[src/rtl/uart2sample_pkg.sv]
// -----------------------------------------------------------------------------
// uart2sample_pkg
// Shared definitions for the UART receive-side byte-pair assembler.
//   state_e      : pairing FSM encodings (waiting for low / high byte)
//   BYTE_W       : width of one UART byte
//   SAMPLE_W     : width of an assembled sample
//   LOW_FIRST    : byte order on the wire, common with the transmit splitter
//   pack_sample  : places the two received bytes according to LOW_FIRST
// -----------------------------------------------------------------------------
package uart2sample_pkg;

    typedef enum logic {
        s_WAIT_LOW  = 1'b0,
        s_WAIT_HIGH = 1'b1
    } state_e;

    localparam int BYTE_W   = 8;
    localparam int SAMPLE_W = 16;

    localparam bit LOW_FIRST = 1'b1;

    // first_b is the byte received first, second_b the byte received second.
    function automatic logic [SAMPLE_W-1:0] pack_sample(input logic [BYTE_W-1:0] first_b,
                                                         input logic [BYTE_W-1:0] second_b);
        if (LOW_FIRST) begin
            return {second_b, first_b};
        end
        return {first_b, second_b};
    endfunction

endpackage

[src/rtl/uart2sample_gap_timer.sv]
// -----------------------------------------------------------------------------
// uart2sample_gap_timer
// Counts idle cycles between the low and high byte of a pair. The count
// saturates at GAP_TIMEOUT-1 (never wraps) and flags expiry there.
// Ports:
//   clk_i     : clock, rising edge
//   rst_i     : asynchronous active-high reset
//   clr_i     : clear count to zero (priority over run)
//   run_i     : advance count by one
//   expire_o  : count has reached GAP_TIMEOUT-1
// -----------------------------------------------------------------------------
module uart2sample_gap_timer #(
    parameter int GAP_TIMEOUT = 100000
) (
    input  logic clk_i,
    input  logic rst_i,
    input  logic clr_i,
    input  logic run_i,
    output logic expire_o
);

    localparam int CNT_W = $clog2(GAP_TIMEOUT + 1);
    localparam logic [CNT_W-1:0] LAST = CNT_W'(GAP_TIMEOUT - 1);

    logic [CNT_W-1:0] cnt_q, cnt_d;

    always_comb begin
        cnt_d = cnt_q;
        if (clr_i) begin
            cnt_d = '0;
        end else if (run_i && (cnt_q != LAST)) begin
            cnt_d = cnt_q + CNT_W'(1);
        end
    end

    always_ff @(posedge clk_i or posedge rst_i) begin
        if (rst_i) begin
            cnt_q <= '0;
        end else begin
            cnt_q <= cnt_d;
        end
    end

    assign expire_o = (cnt_q == LAST);

endmodule

[src/rtl/uart2sample.sv]
// -----------------------------------------------------------------------------
// uart2sample
// Pairs UART RX bytes (low byte first) into 16-bit samples and presents them
// to a consumer through a one-deep valid/ready holding register. A gap timer
// drops a lone low byte if its partner does not arrive in time.
// Ports:
//   in_clk, in_rst      : clock / asynchronous active-high reset
//   in_en               : receive enable; low drops any partial pair
//   in_rx_data/valid    : byte and 1-cycle strobe from the UART receiver
//   in_ready_sample     : consumer takes out_sample this cycle
//   out_sample/valid    : held sample and its valid flag
//   out_overrun         : 1-cycle pulse, completed sample dropped (holding full)
//   out_desync          : 1-cycle pulse, gap timeout discarded the low byte
// -----------------------------------------------------------------------------
module uart2sample
    import uart2sample_pkg::*;
#(
    parameter int GAP_TIMEOUT = 100000
) (
    input  logic                in_clk,
    input  logic                in_rst,
    input  logic                in_en,
    input  logic [BYTE_W-1:0]   in_rx_data,
    input  logic                in_rx_valid,
    input  logic                in_ready_sample,
    output logic [SAMPLE_W-1:0] out_sample,
    output logic                out_sample_valid,
    output logic                out_overrun,
    output logic                out_desync
);

    state_e              state_q, state_d;
    logic [BYTE_W-1:0]   low_q, low_d;
    logic [SAMPLE_W-1:0] sample_q, sample_d;
    logic                valid_q, valid_d;
    logic                overrun_q, overrun_d;
    logic                desync_q, desync_d;

    logic latch_low;
    logic complete;
    logic timer_run;
    logic timer_expire;

    assign timer_run = (state_q == s_WAIT_HIGH) && in_en && !in_rx_valid;

    uart2sample_gap_timer #(
        .GAP_TIMEOUT(GAP_TIMEOUT)
    ) u_gap_timer (
        .clk_i   (in_clk),
        .rst_i   (in_rst),
        .clr_i   (latch_low),
        .run_i   (timer_run),
        .expire_o(timer_expire)
    );

    // Pairing FSM. In WAIT_HIGH the enable wins, then an arriving byte, then
    // the timeout, so a byte landing on the expiry cycle still completes.
    always_comb begin
        state_d   = state_q;
        low_d     = low_q;
        latch_low = 1'b0;
        complete  = 1'b0;
        desync_d  = 1'b0;
        unique case (state_q)
            s_WAIT_LOW: begin
                if (in_en && in_rx_valid) begin
                    low_d     = in_rx_data;
                    latch_low = 1'b1;
                    state_d   = s_WAIT_HIGH;
                end
            end
            s_WAIT_HIGH: begin
                if (!in_en) begin
                    state_d = s_WAIT_LOW;
                end else if (in_rx_valid) begin
                    complete = 1'b1;
                    state_d  = s_WAIT_LOW;
                end else if (timer_expire) begin
                    desync_d = 1'b1;
                    state_d  = s_WAIT_LOW;
                end
            end
            default: state_d = s_WAIT_LOW;
        endcase
    end

    // Holding register: a new sample may replace one being consumed in the
    // same cycle; otherwise a full register keeps the old sample.
    always_comb begin
        sample_d  = sample_q;
        valid_d   = valid_q;
        overrun_d = 1'b0;
        if (complete) begin
            if (!valid_q || in_ready_sample) begin
                sample_d = pack_sample(low_q, in_rx_data);
                valid_d  = 1'b1;
            end else begin
                overrun_d = 1'b1;
            end
        end else if (valid_q && in_ready_sample) begin
            valid_d = 1'b0;
        end
    end

    always_ff @(posedge in_clk or posedge in_rst) begin
        if (in_rst) begin
            state_q   <= s_WAIT_LOW;
            low_q     <= '0;
            sample_q  <= '0;
            valid_q   <= 1'b0;
            overrun_q <= 1'b0;
            desync_q  <= 1'b0;
        end else begin
            state_q   <= state_d;
            low_q     <= low_d;
            sample_q  <= sample_d;
            valid_q   <= valid_d;
            overrun_q <= overrun_d;
            desync_q  <= desync_d;
        end
    end

    assign out_sample       = sample_q;
    assign out_sample_valid = valid_q;
    assign out_overrun      = overrun_q;
    assign out_desync       = desync_q;

endmodule
[config.mk]
export PLATFORM = asap7
export DESIGN_NAME = uart2sample
export DESIGN_NICKNAME = d
export VERILOG_FILES = /design/src/rtl/uart2sample_pkg.sv /design/src/rtl/uart2sample_gap_timer.sv /design/src/rtl/uart2sample.sv
export SDC_FILE = /design/constraint.sdc
export NUM_CORES = 1
export LEC_CHECK = 0
export BUFFER_PORTS_ARGS = -buffer_cell BUFx2_ASAP7_75t_R
export CORE_ASPECT_RATIO = 0.7
export CORE_UTILIZATION = 40
export CORNER = BC
export CTS_CLUSTER_DIAMETER = 10
export DETAILED_ROUTE_END_ITERATION = 7
export GPL_TIMING_DRIVEN = 0
export HOLD_SLACK_MARGIN = 5.0
export PLACE_DENSITY = 0.66
export RECOVER_POWER = 50
export REMOVE_ABC_BUFFERS = 1
export SLEW_MARGIN = 20
export SYNTH_ARGS = -nofsm -noshare
export SYNTH_HDL_FRONTEND = slang
export SYNTH_HIERARCHICAL = 1
export SYNTH_MINIMUM_KEEP_SIZE = 0
export SYNTH_SLANG_ARGS = --single-unit
[constraint.sdc]
# times in ps, capacitances in fF
create_clock -name in_clk -period 660 [get_ports in_clk]
set_input_delay 66 -clock in_clk [delete_from_list [all_inputs] [get_ports in_clk]]
set_output_delay 66 -clock in_clk [all_outputs]
set_load 0.5 [all_outputs]
After elaboration in Yosys (flattened, before gate mapping)
Index checks and enable logic that the tools add are counted.
{"block": "op_classes", "add_sub_neg": 1, "mux": 20, "shifts": 0, "magnitude_cmp": 0, "multipliers": 0, "n_reduce_logical": 13, "eq_ne": 3, "bitwise": 1, "n_div": 0}
{"operator": "17-bit two-way mux", "n": 2}
{"operator": "17-bit by 1-bit adder with 17-bit output, second input constant", "n": 1}
{"operator": "17-bit equality test, second input constant", "n": 1}
{"operator": "1-bit two-way mux", "n": 17}
{"operator": "17-bit inequality test, second input constant", "n": 1}
{"operator": "2-bit AND reduction", "n": 3}
{"operator": "1-bit logical AND", "n": 5}
{"operator": "2-bit nonzero test", "n": 2}
{"operator": "1-bit logical NOT", "n": 2}
{"operator": "2-bit by 1-bit inequality test with 1-bit output, second input constant", "n": 1}
{"operator": "1-bit case mux with 2 select lines", "n": 1}
{"operator": "1-bit logical OR", "n": 1}
{"operator": "1-bit NOT", "n": 1}
{"block": "totals", "output_inout_bits": 19, "inputBits": 13, "n_memories": 0, "ramBits": 0, "regBits": 45, "rom_bits": 0, "latch_bits": 0}

Logic depth before layout (Yosys ltp)
Gate-level depths: netlist (run 1).
{"block": "depth", "word_depth": 5, "mapped_depth": 9, "depth_no_buf": 7}

Hierarchy
The synthesis (run 1) kept the hierarchy.
{"mod": "uart2sample", "area_each_um2": 19.508, "seq_area_each_um2": 10.614, "cells_per_inst": 129, "instances": 1}
{"mod": "uart2sample_gap_timer", "area_each_um2": 13.574, "seq_area_each_um2": 6.444, "cells_per_inst": 91, "instances": 1}

Worst setup path after synthesis (run 1)
No wires, ideal clock.
{"block": "synth_path", "path_kind": "in2reg", "start": "in in_en", "end": "reg u_gap_timer.cnt_q[12]", "setup_slack_ps": 406.4, "t_arrival_ps": 238.8, "stages": 8, "t_required_ps": 645.2, "path_cell_list": "BUFx3 AND3x1 INVx1 OR4x1 BUFx3 OR4x1 OAI21x1 OA211x2"}
{"block": "synth_via", "elab_chain_len": 4, "elab_cells_between_ends": 8, "cone_classes": "mux (3); reduce/logical (5)"}
{"element": "from (decl)", "line": "uart2sample.sv:22", "rtl": "input logic in_en,"}
{"element": "1-bit logical AND (2 in a row)", "line": "uart2sample.sv:44", "rtl": "assign timer_run = (state_q == s_WAIT_HIGH) && in_en && !in_rx_valid;"}
{"element": "named net timer_run", "line": "uart2sample.sv:41", "rtl": "logic timer_run;"}
{"element": "1-bit logical AND", "line": "uart2sample_gap_timer.sv:31", "rtl": "end else if (run_i && (cnt_q != LAST)) begin"}
{"element": "2-bit nonzero test (no source line)"}
{"element": "to (signal assigned)", "line": "uart2sample_gap_timer.sv:40", "rtl": "cnt_q <= cnt_d;"}
{"element": "to (decl)", "line": "uart2sample_gap_timer.sv:25", "rtl": "logic [CNT_W-1:0] cnt_q, cnt_d;"}
The timed path passes the listed nets, and every way through them passes these cells.
A chain may end at the register's enable or synchronous reset.

Final worst setup path (run 1)
{"block": "layout_path", "start": "reg state_q", "end": "reg u_gap_timer.cnt_q[12]"}
{"block": "layout_via", "elab_chain_len": 4, "elab_cells_between_ends": 6, "cone_classes": "mux (2); reduce/logical (4)"}
{"element": "from (decl)", "line": "uart2sample.sv:32", "rtl": "state_e state_q, state_d;"}
{"element": "from (signal assigned)", "line": "uart2sample.sv:107", "rtl": "state_q <= s_WAIT_LOW;"}
{"element": "from (signal assigned)", "line": "uart2sample.sv:114", "rtl": "state_q <= state_d;"}
{"element": "1-bit logical AND (2 in a row)", "line": "uart2sample.sv:44"}
{"element": "named net timer_run", "line": "uart2sample.sv:41"}
{"element": "1-bit logical AND", "line": "uart2sample_gap_timer.sv:31"}
{"element": "2-bit nonzero test (no source line)"}
The timed path passes the listed nets, and every way through them passes these cells.

==> results of run 1 <==
[through the flow]
stage | util | setup slack (ps) | hold WS (ps) | instance area [um2] | cells
global route | 0.483 | 366 | 36.6 | 38.0 | 341
global placement | 0.475 | 368 | 39.2 | 37.4 | 335
floorplan | - | 391 | 38.2 | 33.6 | 250
finish | 0.483 | 372 | 37.9 | 38.0 | 341
detailed placement | 0.475 | 366 | 39.7 | 37.4 | 335
CTS | 0.485 | 364 | 37.2 | 38.2 | 341
[path summary, 6_finish.rpt]
path / from / to
min reg2reg: out_sample[2]$_DFFE_PP0P_ / out_sample[2]$_DFFE_PP0P_
min: in_rx_data[3] / low_q[3]$_DFFE_PP0P_
max in group asynchronous: in_rst / out_sample[11]$_DFFE_PP0P_
max: state_q$_DFF_PP0_ / u_gap_timer/cnt_q[12]$_DFFE_PP0P_
min in group asynchronous: in_rst / u_gap_timer/cnt_q[15]$_DFFE_PP0P_
max reg2reg: state_q$_DFF_PP0_ / u_gap_timer/cnt_q[12]$_DFFE_PP0P_
[state kept, by name (all words and copies together) (netlist names)]
| name | flops |
|---|---|
| out_sample_valid | 1 |
| u_gap_timer/cnt_q | 17 |
| out_overrun | 1 |
| low_q | 8 |
| state_q | 1 |
| out_sample | 16 |
| out_desync | 1 |
[placed cells by master (no fill, tap or decap)]
master,count
AND2x2,8
AND3x1,7
AND4x1,1
AND5x1,16
AO21x1,4
AO221x1,1
AOI21x1,19
BUFx12,1
BUFx2,31
BUFx4,5
DFFASRHQNx1,45
INVx1,40
INVx2,1
INVx3,1
NAND2x1,13
NAND3x1,2
NOR2x1,4
OA211x2,1
OA21x2,9
OAI21x1,6
OR2x2,5
OR3x1,6
OR4x1,5
OR5x1,5
TIEHIx1,45
XNOR2x2,1
XOR2x2,5
[area by class of cell]
class,count,area (um2)
Tap cell,54,1.57
Sequential cell,45,17.1
Multi-Input combinational cell,118,12.6
Clock buffer,6,0.744
Tie cell,45,1.97
Inverter,42,1.88
Timing Repair Buffer,31,2.26
Fill cell,415,40.7
[worst reg2reg max path, stage delays in order (launching register included)]
cell	delay, ps
DFFASRHQNx1	52
INVx1	45
AND3x1	36
INVx1	22
OR4x1	49
OR4x1	41
OAI21x1	11
OA211x2	21
[power groups by stage]
| stage | logic [mW] | registers [mW] | clock network, mW |
|---|---|---|---|
| 3_5_place_dp | 0.0457 | 0.113 | 0 |
| 3_3_place_gp | 0.0454 | 0.113 | 0 |
| 4_1_cts | 0.0459 | 0.111 | 0.0608 |
| 2_1_floorplan | 0.0283 | 0.112 | 0 |
| 6_report | 0.0453 | 0.110 | 0.0597 |
| 5_1_grt | 0.0484 | 0.112 | 0.0627 |
[cell families (layout without fill, tap and decap cells)]
logic type                after synthesis  count (layout)
DFF                                    45              45
xor gates and xnor gates                6               6
other                                   2              45
AOI/OAI and AO/OA                      40              40
buffers and inverters                  55              79
and+or+nand+nor                        72              72
[routing by layer]
metal / part of all wire / global-route usage / wire, um
M7: 0 / 0 / 0
M6: 0 / 0 / 0
M5: 0.039 / 0.0168 / 21
M4: 0.074 / 0.0175 / 40
M3: 0.45 / 0.103 / 245
M2: 0.44 / 0.138 / 237
==> out/metrics.cfg, run 1 <==
[run_status]
status=complete, no violations

[sta]
setup_tns_ps=0
min_period_over_period=0.437
grt_setup_unrepaired=false
maxSlewViolCount=0
finalSetupViolations=0
max_freq_ghz=3.47
hold_violations=0
slew_headroom=0.446
tightestPinTransition_ps=177
skew_ps=2.64
fin_crit_ps=288

[placed_design]
gp_congestion=0.513
post-dp-hpwl_um=383
port_buffers=31

[clock_tree]
ctsResizeCount=0
cts_setup_buffers=0
clk_latency_ps=42
clk_path_buf_depth=2
ctsHtreeMaxLevel=2
numCtsBuffers=5
cts_sinks=45
cts-root-buf=BUFx4
clk_pin_slew_ps=18
cts_hold_buf=0
cts_tree=done

[global_route]
overflow=0
grt_pass1_vias=1981
grtUsageTotal=0.0561
grt_max_degree=29
grt_first_pass_wirelength_um=902

[power]
p_comb_frac=0.210
internal_power_uw=150
p_clk_frac=0.277
switchingPower_uw=65.1
powerDensity_nw_per_um2=5660
pwr-share-seq=0.512
ir_worst_vdd_mv=2.04
p_sw_frac=0.302
p_total_uw=215
power_leakage_nw=16.8

[min_path]
hold_path_class=in2reg
holdPathStages=2

[setup_path]
slowest_stage=DFFASRHQNx1
worst-endpoint-arrival_ps=318
cp_cell_sequence=INVx1 > AND3x1 > INVx1 > OR4x1 > OR4x1 > OAI21x1 > OA211x2
rrSetupSlack_ps=372
worstPathRequired_ps=690
rr_worst_depth=7
path_max_fanout=18
cp.depth=7
path_buf_inv=2
end_kind=flip-flop
cp-start-kind=flip-flop
cp_top_family=simple AND/OR/NAND/NOR gates
crit_type=reg2reg
slowest_delay_ps=52

[floorplanning]
rows=27
fp.dieH_um=9.61
core_region_area_um2=78.7
die_x_um=12.9
start_util=0.420
ios=32
die_area_um2=124

[logic_synthesis]
yosysSeqAreaShare=0.516
synthAdderAreaFrac=0
syn_area_um2=33.1
synth_ff_type=DFFASRHQNx1
synth_cell_types=30
synth_compound_area_frac=0.134
synth_common_cells=45 x DFFASRHQNx1, 40 x INVx1, 19 x AOI21x1
yosysMostFrequentCell=DFFASRHQNx1
synth_warnings=33
yosys.area.top_type=DFFASRHQNx1
synth.avg_cell_area_um2=0.150
synthTopCellsByArea=DFFASRHQNx1 52%, AOI21x1 6.7%, AND5x1 5.6%
async_flop_share=1.00
synth-simple-area-share=0.220
synthXorXnorAreaFrac=0.0291
syn-instance-count=220
ys_ff_latch=45
synth_comb_area_leader=simple AND/OR/NAND/NOR gates
post-synth-top-area-fraction=0.516

[job]
cap_violations=0

[finish]
antenna_cells=0
nNetsFinal=301
syn_to_final_growth_pct=15.0
layout-drive-gt1-share=0.237

[drt]
via_count=2149
drc=0
dr.pass1.iters=4
viasPerCell=6.30
ant_nets=0
drt-total-wl_um=543
wl_per_cell_um=1.59
drt_iter0_markers=101

Note: power is estimated with default switching activity, not from simulation.
==> run 2: changes to the inputs <==
- clock period: 660 -> 270 ps (I/O delays scaled with it)
==> run 2 against run 1 <==
Compared with the run above: critical path depth stayed put; routed wire length is 0.18% higher; register-to-register slack worse by 360 ps; largest power group unchanged; core utilization is 1.1 points higher; count of clock-buffer cells in the layout stayed put; non-clock buffer count is 9 higher; worst setup slack worse by 360 ps; sequential power is 150% higher.
==> out/metrics.cfg, run 2 (synthesis gave the netlist of run 1 again) <==
[finish]
antenna_cells=0  ; unchanged
nNetsFinal=310  ; was 301
layout_common_cells=45 x DFFASRHQNx1, 45 x TIEHIx1, 39 x INVx1, 39 x BUFx2, 19 x AOI21x1  ; was 45 x DFFASRHQNx1, 45 x TIEHIx1, 40 x INVx1
layout-drive-gt1-share=0.267  ; was 0.237
largest_reg_flops=17  ; unchanged
fillers=423  ; was 415
layoutNonFillerInstCount=350  ; was 341
syn_to_final_growth_pct=17.5  ; was 15.0%
regMostFlops=u_gap_timer/cnt_q  ; unchanged

[setup_path]
rr_worst_depth=7  ; unchanged
end_kind=flip-flop  ; unchanged
cp-start-kind=flip-flop  ; unchanged
worstPathRequired_ps=300  ; was 690 ps
rrSetupSlack_ps=13  ; was 372 ps
reg2reg_from=state_q$_DFF_PP0_  ; unchanged
worst-endpoint-arrival_ps=287  ; was 318 ps
crit_type=reg2reg  ; unchanged
path_max_fanout=18  ; unchanged
r2r-end=u_gap_timer/cnt_q[12]$_DFFE_PP0P_  ; unchanged

[placed_design]
dp.cells=335  ; unchanged
gp_congestion=0.513  ; unchanged
port_buffers=31  ; unchanged
post-dp-hpwl_um=383  ; unchanged
post-place-ws_ps=-24.4  ; was 366 ps

[clock_tree]
clk_path_buf_depth=2  ; unchanged
numCtsBuffers=5  ; unchanged
clk_latency_ps=42  ; about the same
cts_tree=done  ; unchanged
cts-root-buf=BUFx4  ; unchanged
cts_sinks=45  ; unchanged
ctsHtreeMaxLevel=2  ; unchanged
clk_pin_slew_ps=18  ; about the same

[sta]
hold_slack_ps=9.75  ; was 37.9 ps
slew_headroom=0.461  ; was 0.446
grt_setup_unrepaired=false  ; unchanged
hold_violations=0  ; unchanged
tightestPinTransition_ps=172  ; was 177 ps
worst_slack_ps=13.4  ; was 372 ps
finalSetupViolations=0  ; unchanged
fin_crit_ps=257  ; was 288 ps
min_period_over_period=0.950  ; was 0.437
skew_ps=2.68  ; was 2.64 ps
maxSlewViolCount=0  ; unchanged
setup_tns_ps=0  ; unchanged
max_freq_ghz=3.90  ; was 3.47 GHz

[drt]
drt_iter0_markers=79  ; was 101
wl_per_cell_um=1.55  ; was 1.59 um
viasPerCell=6.26  ; was 6.30
dr.pass1.iters=4  ; unchanged
ant_nets=0  ; unchanged
via_count=2191  ; was 2149
drt-total-wl_um=544  ; was 543 um
drc=0  ; unchanged

[floorplanning]
rows=27  ; unchanged
die_x_um=12.9  ; unchanged
start_util=0.420  ; unchanged
die_area_um2=124  ; unchanged
fp.dieH_um=9.61  ; unchanged
ios=32  ; unchanged
core_region_area_um2=78.7  ; unchanged

[global_route]
grtUsageTotal=0.0564  ; was 0.0561
grt_first_pass_wirelength_um=911  ; was 902 um
grt_pass1_vias=2040  ; was 1981
grt_max_degree=29  ; unchanged
overflow=0  ; unchanged

[job]
cap_violations=0  ; unchanged

[power]
powerDensity_nw_per_um2=13600  ; was 5660 nW/um2
power_leakage_nw=17.4  ; was 16.8 nW
ir_worst_vdd_mv=4.97  ; was 2.04 mV

[min_path]
hold_path_class=in2async  ; was in2reg

[run_status]
status=complete, no violations  ; unchanged

run 2: cell types whose count changed in the layout (fill, tap and decap cells not counted):
cell / delta
BUFx3: +1
NAND3x1: -1
NAND3x2: +1
BUFx2: +8
INVx3: +1
INVx1: -1
run 2: metrics by stage:
stage	power (mW)	util	instance area [um2]
global placement	0.387	0.475	37.4
detailed placement	0.388	0.475	37.4
floorplan	0.342	-	33.6
global route	0.549	0.494	38.9
finish	0.530	0.494	38.9
CTS	0.535	0.494	38.9
run 2: timing repair:
action	in CTS	in global routing
resized for setup	2	0
endpoints found under the hold margin	8	0
setup buffers	1	0
endpoints found under the setup margin	3	0
hold buffers	8	0
run 2: report_power, final:
group	switching, mW	total [mW]	internal, mW
combinational	0.0556	0.115	0.0593
sequential	0.0287	0.270	0.241
clock	0.0751	0.145	0.0696
total	0.159	0.530	0.370
run 2: area by class of cell:
type                            count  area [um2]  area share
Tie cell                           45        1.97      0.0506
Sequential cell                    45        17.1       0.439
Clock buffer                        6       0.744      0.0191
Timing Repair Buffer               40        2.93      0.0754
Tap cell                           54        1.57      0.0405
Inverter                           42        1.91      0.0491
Multi-Input combinational cell    118        12.7       0.326
run 2: worst max-delay path, stage by stage (launching register included):
cell and delay (ps):
DFFASRHQNx1 51, INVx3 21, AND3x1 29, INVx1 22, OR4x1 48, OR4x1 40, OAI21x1 11, OA211x2 21
run 2: metal layers:
metal  vias to the layer above  GRT usage  wire length, um
M4                          21     0.0191               36
M2                        1239      0.136              239
M3                          90      0.105              252
M6                           0          0                0
M5                           0     0.0154               17
M7                           -          0                0
M1                         841          -                -
run 2: worst max path at each step:
stage                      start                                end  slack, ps
6_report       state_q$_DFF_PP0_  u_gap_timer/cnt_q[12]$_DFFE_PP0P_         13
2_1_floorplan  state_q$_DFF_PP0_  u_gap_timer/cnt_q[12]$_DFFE_PP0P_        0.9
3_5_place_dp   state_q$_DFF_PP0_  u_gap_timer/cnt_q[12]$_DFFE_PP0P_        -24
4_1_cts        state_q$_DFF_PP0_  u_gap_timer/cnt_q[12]$_DFFE_PP0P_         13
5_1_grt        state_q$_DFF_PP0_  u_gap_timer/cnt_q[12]$_DFFE_PP0P_          6
3_3_place_gp   state_q$_DFF_PP0_  u_gap_timer/cnt_q[12]$_DFFE_PP0P_        -22
==> run 3: changes to the inputs <==
- REMOVE_ABC_BUFFERS: 1 -> not set
==> run 3 against run 2 <==
Compared with the run above: die area stayed put; cell count is 3.7% higher; first-iteration DRC count fell by 20%; critical endpoint unchanged; largest power group unchanged; highest routed layer unchanged.
==> out/metrics.cfg, run 3 (synthesis gave the netlist of run 1 again) <==
[global_route]
grt_first_pass_wirelength_um=974  ; was 911 um
grt_pass1_vias=2058  ; was 2040
overflow=0  ; unchanged
grt_max_degree=29  ; unchanged
grtUsageTotal=0.0611  ; was 0.0564

[setup_path]
cp-start-kind=flip-flop  ; unchanged
end_kind=flip-flop  ; unchanged
worst-endpoint-arrival_ps=290  ; was 287 ps
crit_type=reg2reg  ; unchanged
worstPathRequired_ps=300  ; about the same
path_max_fanout=9  ; was 18

[finish]
nNetsFinal=321  ; was 310
regMostFlops=u_gap_timer/cnt_q  ; unchanged
syn_to_final_growth_pct=21.8  ; was 17.5%
finalCoreUtilization=0.512  ; was 0.494
layout_commonest_cell=BUFx2
largest_reg_flops=17  ; unchanged
antenna_cells=0  ; unchanged
layout_common_cells=46 x BUFx2, 45 x DFFASRHQNx1, 45 x TIEHIx1  ; was 45 x DFFASRHQNx1, 45 x TIEHIx1, 39 x INVx1, 39 x BUFx2, 19 x AOI21x1
layout-drive-gt1-share=0.298  ; was 0.267

[placed_design]
port_buffers=30  ; was 31
gp_congestion=0.556  ; was 0.513
post-dp-hpwl_um=421  ; was 383 um

[sta]
fin_crit_ps=260  ; was 257 ps
max_freq_ghz=3.85  ; was 3.90 GHz
finalSetupViolations=0  ; unchanged
slew_headroom=0.439  ; was 0.461
skew_ps=3.07  ; was 2.68 ps
grt_setup_unrepaired=false  ; unchanged
hold_slack_ps=8.66  ; was 9.75 ps
tightestPinTransition_ps=179  ; was 172 ps
maxSlewViolCount=0  ; unchanged
min_period_over_period=0.962  ; was 0.950
hold_violations=0  ; unchanged
setup_tns_ps=0  ; unchanged

[drt]
viasPerCell=6.20  ; was 6.26
drt-total-wl_um=586  ; was 544 um
ant_nets=0  ; unchanged
drc=0  ; unchanged
via_count=2250  ; was 2191
dr.pass1.iters=3  ; was 4
wl_per_cell_um=1.61  ; was 1.55 um
drt_iter0_markers=63  ; was 79

[clock_tree]
clk_pin_slew_ps=20  ; was 18 ps
ctsHtreeMaxLevel=2  ; unchanged
cts-root-buf=BUFx4  ; unchanged
cts_sinks=45  ; unchanged
clk_path_buf_depth=2  ; unchanged
cts_tree=done  ; unchanged
clk_latency_ps=43  ; was 42 ps
cts_setup_buffers=0  ; was 1
numCtsBuffers=5  ; unchanged

[floorplanning]
die_area_um2=124  ; unchanged
core_region_area_um2=78.7  ; unchanged
rows=27  ; unchanged
die_x_um=12.9  ; unchanged
ios=32  ; unchanged
fp.dieH_um=9.61  ; unchanged
start_util=0.420  ; unchanged

[min_path]
hold_path_class=in2async  ; unchanged

[run_status]
status=complete, no violations  ; unchanged

[power]
powerDensity_nw_per_um2=14100  ; was 13600 nW/um2
power_leakage_nw=19.2  ; was 17.4 nW
ir_worst_vdd_mv=5.98  ; was 4.97 mV

[job]
cap_violations=0  ; unchanged

==> run 3: changes by cell type in the layout (fill, tap and decap cells not counted) <==
cell	previous run	this run
BUFx2	39	46
BUFx3	1	3
BUFx12	1	2
BUFx12f	0	1
BUFx4f	0	1
BUFx6f	0	1
INVx2	1	2
INVx3	2	1
==> run 3: area by class of cell <==
class | instances | area [um2]
Sequential cell | 45 | 17.1
Multi-Input combinational cell | 118 | 12.7
Inverter | 42 | 1.90
Buffer | 13 | 1.30
Clock buffer | 8 | 1.05
Tap cell | 54 | 1.57
Fill cell | 414 | 38.4
Timing Repair Buffer | 38 | 2.77
Tie cell | 45 | 1.97
==> run 3: metrics by stage <==
step                area [um2]  setup slack, ps  total power [mW]  cells
floorplan                 35.0             19.8             0.350    263
global placement          38.7             4.68             0.392    347
detailed placement        38.7             4.57             0.393    347
CTS                       40.4             1.52             0.573    363
global route              40.3             3.01             0.587    363
finish                    40.3             10.2             0.569    363
==> run 3: final timing paths <==
path	start	end	slack, ps	cells past startpoint
min in group in_clk	in_ready_sample	out_sample_valid$_DFFE_PP0P_	9	3
hold / removal	in_rst	u_gap_timer/cnt_q[12]$_DFFE_PP0P_	9	2
hold reg to reg	out_sample[6]$_DFFE_PP0P_	out_sample[6]$_DFFE_PP0P_	39	1
setup / recovery	state_q$_DFF_PP0_	u_gap_timer/cnt_q[12]$_DFFE_PP0P_	10	8
setup reg to reg	state_q$_DFF_PP0_	u_gap_timer/cnt_q[12]$_DFFE_PP0P_	10	8
max in group asynchronous	in_rst	out_overrun$_DFF_PP0_	214	2
==> run 3: report_power, final <==
group | switching (mW) | total [mW] | internal [mW]
sequential | 0.0298 | 0.271 | 0.241
clock | 0.0809 | 0.180 | 0.0990
combinational | 0.0558 | 0.118 | 0.0621
==> run 3: critical path, cell delays in order (launching register included) <==
cell and delay, ps:
DFFASRHQNx1 59, INVx2 22, AND3x1 28, INVx1 22, OR4x1 29, BUFx3 19, OR4x1 36, OAI21x1 11
OA211x2 20
==> run 3: per-layer routing <==
layer,up-vias,global-route usage,share of wire,routed length [um]
M2,1254,0.154,0.43,254
M1,865,-,-,-
M6,0,0,0,0
M5,0,0.0140,0.024,14
M7,-,0,0,0
M3,106,0.108,0.45,264
M4,25,0.0237,0.089,52
==> run 3: what timing repair did <==
action | in CTS | in global routing
endpoints found under the setup margin | 0 | 2
hold buffers | 8 | 0
endpoints found under the hold margin | 8 | 0
gates resized for setup | 0 | 1
